<file path="config.mk">
export PLATFORM = ihp-sg13g2
export DESIGN_NAME = prio_arb_reg
export DESIGN_NICKNAME = d
export VERILOG_FILES = /design/src/rtl/prio_arb_pkg.sv /design/src/rtl/prio_find.sv /design/src/rtl/prio_arb_reg.sv
export SDC_FILE = /design/constraint.sdc
export NUM_CORES = 1
export LEC_CHECK = 0
export ABC_AREA = 0
export BUFFER_PORTS_ARGS = -buffer_cell sg13g2_buf_2
export CORE_AREA = 30 30 93 96
export DETAILED_ROUTE_END_ITERATION = 6
export DIE_AREA = 0 0 123 126
export PLACE_DENSITY = 0.39
export RECOVER_POWER = 50
export SLEW_MARGIN = 25
export SYNTH_ARGS = -nofsm -noshare
export SYNTH_HDL_FRONTEND = slang
export SYNTH_HIERARCHICAL = 1
export SYNTH_SLANG_ARGS = --single-unit
</file>
<file path="constraint.sdc">
create_clock -name clk -period 1.2 [get_ports clk]
set_clock_uncertainty 0.2 [all_clocks]
set_input_delay 0.12 -clock clk [delete_from_list [all_inputs] [get_ports clk]]
set_output_delay 0.12 -clock clk [all_outputs]
set_load 0.005 [all_outputs]
</file>
<file path="src/rtl/prio_arb_pkg.sv">
// Shared state type and one-hot helper for the registered priority arbiter.
package prio_arb_pkg;

    typedef enum logic {
        IDLE  = 1'b0,
        GRANT = 1'b1
    } arb_state_t;

    // Widest arbiter the one-hot helper can describe; callers slice the result down to N.
    localparam int MAX_N = 64;

    function automatic logic [MAX_N-1:0] onehot_of(input int unsigned idx, input int unsigned n);
        logic [MAX_N-1:0] v;
        v = MAX_N'(1) << idx;
        if (idx >= n) begin
            v = '0;
        end
        return v;
    endfunction

endpackage

</file>
<file path="src/rtl/prio_find.sv">
// Combinational wrapped priority search: scans req downward from start
// (start, start-1, ..., 0, N-1, ...) and reports the first set line.
module prio_find
    import prio_arb_pkg::*;
#(
    parameter  int N = 4,
    localparam int W = $clog2(N)
) (
    input  logic [N-1:0] req,
    input  logic [W-1:0] start,
    output logic         found,
    output logic [W-1:0] idx
);

    logic [2*N-1:0] doubled;
    logic [N-1:0]   window;
    logic [N-1:0]   scan;
    logic [W-1:0]   hit;
    int             pos;

    assign doubled = {req, req};

    // window[j] is req[(start+1+j) mod N], so the highest set bit of window is the winner.
    assign window = N'(doubled >> (32'(start) + 1));

    always_comb begin
        found = 1'b0;
        hit   = '0;
        scan  = window;
        for (int j = 0; j < N; j++) begin
            if (scan[0]) begin
                found = 1'b1;
                hit   = W'(j);
            end
            scan = scan >> 1;
        end
        pos = int'(start) + 1 + int'(hit);
        if (pos >= N) begin
            pos = pos - N;
        end
        idx = W'(pos);
    end

endmodule

</file>
<file path="src/rtl/prio_arb_reg.sv">
// Registered N-way priority arbiter with a valid/ready held grant.
// Define PRIO_ARB_ROUND_ROBIN_EN for round-robin search; the default build is fixed priority (highest index wins).
module prio_arb_reg
    import prio_arb_pkg::*;
#(
    parameter  int N = 4,
    localparam int W = $clog2(N)
) (
    input  logic         clk,
    input  logic         reset,
    input  logic [N-1:0] req,
    input  logic         grant_ready,
    output logic         grant_valid,
    output logic [W-1:0] grant_idx,
    output logic [N-1:0] grant_onehot,
    output logic         idle
);

    arb_state_t   state;
    arb_state_t   state_next;
    logic         found;
    logic [W-1:0] win_idx;
    logic [W-1:0] search_start;
    logic         accept;
    logic         load;
    logic         clear;

    assign accept = (state == GRANT) && grant_ready;

`ifdef PRIO_ARB_ROUND_ROBIN_EN
    logic [W-1:0] rr_ptr;
    logic [W-1:0] rr_next;

    // A back-to-back recapture on the accepting edge must already search past the winner just served.
    always_comb begin
        rr_next = rr_ptr;
        if (accept) begin
            rr_next = (grant_idx == '0) ? W'(N - 1) : grant_idx - W'(1);
        end
    end

    always_ff @(posedge clk or posedge reset) begin
        if (reset) begin
            rr_ptr <= W'(N - 1);
        end else begin
            rr_ptr <= rr_next;
        end
    end

    assign search_start = rr_next;
`else
    assign search_start = W'(N - 1);
`endif

    prio_find #(
        .N(N)
    ) u_find (
        .req   (req),
        .start (search_start),
        .found (found),
        .idx   (win_idx)
    );

    always_ff @(posedge clk or posedge reset) begin
        if (reset) begin
            state <= IDLE;
        end else begin
            state <= state_next;
        end
    end

    always_comb begin
        state_next = state;
        case (state)
            IDLE: begin
                if (found) begin
                    state_next = GRANT;
                end
            end
            GRANT: begin
                if (grant_ready) begin
                    state_next = found ? GRANT : IDLE;
                end
            end
            default: state_next = IDLE;
        endcase
    end

    // While a grant waits for grant_ready nothing loads, so the outputs stay frozen whatever req does.
    always_comb begin
        load  = 1'b0;
        clear = 1'b0;
        case (state)
            IDLE: begin
                load = found;
            end
            GRANT: begin
                if (grant_ready) begin
                    load  = found;
                    clear = !found;
                end
            end
            default: begin
                load  = 1'b0;
                clear = 1'b0;
            end
        endcase
    end

    always_ff @(posedge clk or posedge reset) begin
        if (reset) begin
            grant_valid  <= 1'b0;
            grant_idx    <= '0;
            grant_onehot <= '0;
            idle         <= 1'b1;
        end else begin
            idle <= (state == IDLE) && (req == '0);
            if (load) begin
                grant_valid  <= 1'b1;
                grant_idx    <= win_idx;
                grant_onehot <= N'(onehot_of(32'(win_idx), N));
            end else if (clear) begin
                grant_valid  <= 1'b0;
                grant_onehot <= '0;
            end
        end
    end

endmodule
</file>
==> impl_metrics.csv, run 1 <==
group,metric,value,unit
run_status,status,"finished, final reports clean",
timing,period_share,93.1,%
synth,synth_most_common_cell,"dfrbpq_1",
cts,root_buffer,"buf_2",
timing,relSlewSlack,90.8,%
routing,wl_per_cell,21.2,um
layout,diodes,0,
routing,drt_iter0_drc,11,
timing,finalSetupViolCount,0,
routing,dr_wl_metal3,862,um
setup_path,endpoint,"grant_idx[0]$_DFFE_PP0P_",
layout,layout-drive-gt1-share,12.8,%
setup_path,r2r-start,"state$_DFF_PP0_",
layout,area.growth.synth_to_final,37.6,%
synth,syn-cell-area,858,um^2
die,initial_utilization,21.4,%
timing,drv_fanout,0,
setup_path,critPathKind,"input pin to flop",
setup_path,crit_fanout,4,
global_route,grt_antenna_before_repair,0,
synth,synthTopCellsByCount,"dfrbpq_1 (9), o21ai_1 (8), nand2b_1 (6)",
setup_path,cp_data_arrival_time,960,ps
setup_path,crit_chain,"dlygate4sd3_1, buf_2, nand2b_1, nand2_2, mux2_1",
synth,yosys_warnings,4,
cts,numCtsBuffers,3,
setup_path,crit_buf_inv,2,
placed_design,port_buffers,14,
routing,vias,420,
pwr,leakage,179,nW
setup_path,r2r-end,"grant_idx[0]$_DFFE_PP0P_",
layout,fin_util,29.5,%
synth,synth_cell_types,21,
synth,synth_top_area_share,51.4,%
setup_path,cp-end-kind,"flop",
cts,cts_max_level,1,
synth,synthTopCellsByArea,"dfrbpq_1 (51%), o21ai_1 (8.5%), nand2b_1 (6.3%), mux2_1 (4.2%), nor2b_1 (3.2%)",
synth,ys_seq_area_share,51.4,%
die,fp.coreArea,4010,um^2
synth,ys_ff_latch,9,
setup_path,startpoint,"grant_ready",
setup_path,path_delay_family,"buffers and inverters",
pwr,peakVddDrop,0.550,mV
cts,clkSinkCount,9,
die,die_h,126,um
timing,fmax,895,MHz
placed_design,place_congestion,0.498,
routing,viasPerCell,4.88,
setup_path,crit_cells,5,
pwr,powerDensity,544,nW/um^2
synth,synth_top_area_cell,"dfrbpq_1",
worst_hold_path,min_from,"req[3]",
pwr,power,643,uW
synth,syn_inst,50,
global_route,grt_use_total,1.71,%
setup_path,cp_slowest_stage_delay,360,ps
timing,fin_setup_tns,0,ps
die,taps,0,
placed_design,dp_hpwl,1460,um
die,die_area,15500,um^2
cts,tritoncts,"done",
cts,worstSkewPairLatency,150,ps
timing,worst_slack,82.8,ps
layout,n_fill_cell,288,
routing,metal2_length,960,um
timing,slew_violations,0,
setup_path,r2r_cells,3,
timing,grt_setup_unrepaired,"false",
timing,hold_violations,0,
cts,clock_path_buffers,2,
routing,ant_nets,0,
global_route,grt_max_degree,9,
timing,finalCriticalPeriod,1120,ps
synth,postSynthAreaPerCell,17.2,um^2
global_route,grt_pass1_vias,456,
setup_path,required,1050,ps
die,io_pins,15,
routing,drcViolationCount,0,
worst_hold_path,hp-class,"input pin to flop",
placed_design,dp_slack,75.3,ps
global_route,grt_pass1_wl,2820,um
routing,postRouteWirelength,1820,um
timing,worst_pin_slew,231,ps
layout,finalNonFillerCells,86,
die,chipWidth,123,um
global_route,overflow,0,
setup_path,r2r_slack,280,ps
cts,post-cts-setup-buffers,0,
job,max_cap_viol_count,0,
layout,fin_nets,94,
synth,synth_flop_cell,"dfrbpq_1",
placed_design,dp_cells,76,
die,rows,17,
setup_path,crit_slowest_cell,"dlygate4sd3_1",
routing,first_pass_iters,4,
routing,dr_wl_metal4,0,um
setup_path,start_kind,"input pin",
cts,clkTransAtPathRegs,50,ps
==> how the worst min path moves through the flow <==
stage	slack, ps	cells past startpoint	endpoint
after CTS	80	4	grant_onehot[0]$_DFFE_PP0P_
after floorplan	-10	1	grant_valid$_DFFE_PP0P_
after global placement	80	2	grant_valid$_DFFE_PP0P_
after detailed placement	70	2	grant_valid$_DFFE_PP0P_
after global routing	110	4	grant_onehot[0]$_DFFE_PP0P_
final	80	4	grant_onehot[0]$_DFFE_PP0P_
==> sequential cells by signal, indices dropped and copies added (netlist names) <==
signal	flops
grant_onehot	4
state	1
grant_idx	2
idle	1
grant_valid	1
==> power by group <==
part	total [mW]	internal (mW)	switching (mW)
Clock	0.115	0.0521	0.0632
Combinational	0.0934	0.0505	0.0429
Sequential	0.434	0.425	0.00854
==> metrics by stage <==
step	hold slack [ps]	instance area, um^2
after CTS	79.0	1200
after detailed placement	74.9	1070
after global routing	107	1180
after floorplan	-11.1	938
final	78.1	1180
after global placement	75.5	1070
==> tightest hold or removal path, delay by kind of cell <==
family          cells  cell delay, ps
compound gates      2             120
buf+inv             1              70
simple gates        1              90
==> layer usage <==
metal	vias to the layer above	part of all wire [%]	GRT usage (%)
Metal2	181	53	3.94
Metal5	-	0	0
Metal1	239	-	-
Metal3	0	47	2.99
Metal4	0	0	0
==> timing repair <==
item / in CTS / in global routing
resized for setup: 0 / 0
hold endpoints to repair: 3 / 0
setup endpoints to repair: 0 / 0
hold buffers: 6 / 0
==> area by class of cell <==
cell class	instances	area, um^2	area share (%)
sequential	9	441	37.3
clock buffer	3	27.2	2.30
tie	12	87.1	7.37
timing repair buffer	21	216	18.3
multi-input combinational	36	383	32.4
inverter	4	21.8	1.84
clock inverter	1	5.44	0.461
==> kinds of logic after synthesis <==
logic type | count (synthesis) | synth area share, %
and+or+nand+nor | 23 | 27.3
DFF | 9 | 51.4
AOI/OAI and AO/OA | 10 | 11.4
other | 1 | 0.846
buffers and inverters | 4 | 2.54
muxes | 3 | 6.55
==> layout by cell type, fill, tap and decap left out <==
cell and count:
tiehi 12, o21ai_1 8, nand2b_1 7, dfrbpq_1 9, buf_2 8, mux2_1 2
nor2b_1 3, nand3_1 2, buf_1 10, dlygate4sd3_1 6, nand2_2 1, or2_2 1
mux2_2 1, nand3b_1 2, or3_1 1, and2_1 2, or2_1 1, inv_1 5
or4_1 1, a22oi_1 1, a221oi_1 1, nor2_1 1, nor4_1 1
Note: power is estimated with default switching activity, not from simulation.
==> run 2, diff against run 1 <==
--- a/config.mk
+++ b/config.mk
@@ -10,10 +10,9 @@
 export CORE_AREA = 30 30 93 96
 export DETAILED_ROUTE_END_ITERATION = 6
 export DIE_AREA = 0 0 123 126
-export PLACE_DENSITY = 0.39
+export GPL_ROUTABILITY_DRIVEN = 0
 export RECOVER_POWER = 50
 export SLEW_MARGIN = 25
 export SYNTH_ARGS = -nofsm -noshare
 export SYNTH_HDL_FRONTEND = slang
-export SYNTH_HIERARCHICAL = 1
 export SYNTH_SLANG_ARGS = --single-unit
==> impl_metrics.csv, run 2 <==
group,metric,value,unit
timing,hold_slack,10.3,ps
synth,ys_seq_area_share,59.3,%
placed_design,dp_slack,178,ps
pwr,p_seq_share,69.2,%
setup_path,crit_fanout,5,
layout,final_cell_mix,"buf_2 (14), inv_1 (9), o21ai_1 (9), dfrbpq_1 (9), dlygate4sd3_1 (6)",
cts,numCtsBuffers,3,
timing,slew_violations,0,
pwr,leakage,190,nW
placed_design,placed_area,878,um^2
synth,synth_flop_cell,"dfrbpq_1",
global_route,grt_max_degree,8,
pwr,power_frac_clock,19.9,%
setup_path,critPathKind,"flop to flop",
routing,postRouteWirelength,1750,um
layout,largest_reg_flops,4,
synth,ys_ff_latch,9,
pwr,swShare,17.4,%
routing,vias,367,
die,initial_utilization,18.6,%
pwr,powerDensity,593,nW/um^2
cts,clkSinkCount,9,
layout,postLayoutCellArea,1010,um^2
routing,first_pass_iters,3,
timing,fin_setup_tns,0,ps
synth,synthTopCellsByCount,"dfrbpq_1 (9), o21ai_1 (9), inv_1 (8)",
die,taps,0,
timing,worst_pin_slew,235,ps
synth,syn-cell-area,744,um^2
timing,finalSetupViolCount,0,
cts,clock_path_buffers,2,
layout,largest_registers,"grant_onehot (4), grant_idx (2)",
timing,hold_violations,0,
pwr,switchingPower,104,uW
die,rows,17,
routing,viasPerCell,5.32,
worst_hold_path,hp-class,"input pin to flop",
cts,tritoncts,"done",
pwr,peakVddDrop,1.43,mV
synth,postSynthAreaPerCell,16.9,um^2
synth,synthTopCellsByArea,"dfrbpq_1 (59%), o21ai_1 (11%), inv_1 (5.9%), nand2_1 (3.9%), nor2_1 (2.9%)",
die,chipWidth,123,um
setup_path,cp_data_arrival_time,950,ps
layout,fin_nets,77,
synth,synth_cell_types,14,
cts,clkTransAtPathRegs,60,ps
global_route,grt_pass1_wl,2560,um
cts,cts_max_level,1,
timing,fmax,900,MHz
setup_path,required,1040,ps
layout,area.growth.synth_to_final,35.6,%
routing,drt_iter0_drc,22,
die,die_h,126,um
routing,ant_nets,0,
timing,worst_slack,88.3,ps
cts,worstSkewPairLatency,160,ps
layout,diodes,0,
synth,synth_top_area_cell,"dfrbpq_1",
synth,syn_inst,44,
die,io_pins,15,
timing,drv_fanout,0,
routing,drcViolationCount,0,
setup_path,start_kind,"flop",
timing,relSlewSlack,90.6,%
global_route,grt_pass1_vias,392,
placed_design,port_buffers,14,
synth,synth_top_area_share,59.3,%
synth,synth_fp_nets,51,
synth,synth_xor_area_share,0,%
die,fp.coreArea,4010,um^2
global_route,overflow,0,
timing,finalCriticalPeriod,1110,ps
routing,wl_per_cell,25.3,um
pwr,intPower,494,uW
global_route,grt_use_total,1.64,%
synth,synth_comb_area_leader,"simple AND/OR/NAND/NOR gates",
run_status,status,"finished, final reports clean",
cts,post-cts-setup-buffers,0,
placed_design,dp_hpwl,1350,um
die,die_area,15500,um^2
pwr,p_comb_share,11.0,%
synth,synthMuxAreaShare,0,%
layout,layout-drive-gt1-share,26.1,%
setup_path,cp-end-kind,"flop",
synth,yosys_warnings,1,
timing,period_share,92.6,%
layout,final_common_cell,"buf_2",
synth,synth_compound_area_share,15.6,%
job,max_cap_viol_count,0,
setup_path,r2r_slack,90,ps
global_route,grt_antenna_before_repair,0,
timing,grt_setup_unrepaired,"false",
synth,synth-simple-area-share,19.3,%
cts,root_buffer,"buf_2",
layout,regMostFlops,"grant_onehot",
## run 2: power groups by stage
| stage | clock (mW) | combinational, mW | sequential, mW |
|---|---|---|---|
| 6_report | 0.119 | 0.0655 | 0.414 |
| 3_5_place_dp | 0 | 0.0559 | 0.420 |
| 2_1_floorplan | 0 | 0.0227 | 0.420 |
| 4_1_cts | 0.123 | 0.0672 | 0.414 |
| 5_1_grt | 0.137 | 0.0735 | 0.415 |
| 3_3_place_gp | 0 | 0.0551 | 0.420 |
## run 2: per-layer routing
layer | routed length, um | vias to the layer above | GRT usage (%)
Metal5 | 0 | - | 0
Metal4 | 22 | 0 | 0
Metal3 | 854 | 2 | 3.04
Metal2 | 870 | 165 | 3.59
Metal1 | - | 200 | -
## run 2: per-stage QoR
stage	power [mW]	std cells	utilization, %
floorplan	0.443	44	-
global placement	0.475	59	21.9
detailed placement	0.476	59	21.9
CTS	0.605	69	25.2
global route	0.625	69	25.2
finish	0.598	69	25.2
## run 2: cells by family after synthesis
| family | after synthesis |
|---|---|
| and+or+nand+nor | 15 |
| AOI/OAI and AO/OA | 12 |
| DFF | 9 |
| buffers and inverters | 8 |
## run 2: path summary, 6_finish.rpt
path | from | endpoint | depth (start not counted)
max | state$_DFF_PP0_ | grant_onehot[2]$_DFFE_PP0P_ | 4
min | req[0] | idle$_DFF_PP1_ | 3
max reg2reg | state$_DFF_PP0_ | grant_onehot[2]$_DFFE_PP0P_ | 4
min reg2reg | grant_onehot[1]$_DFFE_PP0P_ | grant_onehot[1]$_DFFE_PP0P_ | 2
max in group asynchronous | reset | grant_onehot[1]$_DFFE_PP0P_ | 3
min in group asynchronous | reset | state$_DFF_PP0_ | 2
## run 2: what timing repair did
action	in CTS	in global routing
setup endpoints to repair	0	1
hold endpoints to repair	5	0
resized for setup	0	1
hold buffers	6	0
## run 2: layout make-up
class	instances	area [um^2]
Sequential cell	9	441
Clock inverter	1	5.44
Inverter	8	43.5
Fill cell	294	3000
Clock buffer	3	27.2
Timing Repair Buffer	21	227
Multi-Input combinational cell	27	265
## run 2: critical path, cell delays in order (launching register included)
cell and delay [ps]:
dfrbpq_1 220, nand2b_2 70, nand3b_1 80, dlygate4sd3_1 390, o21ai_1 40
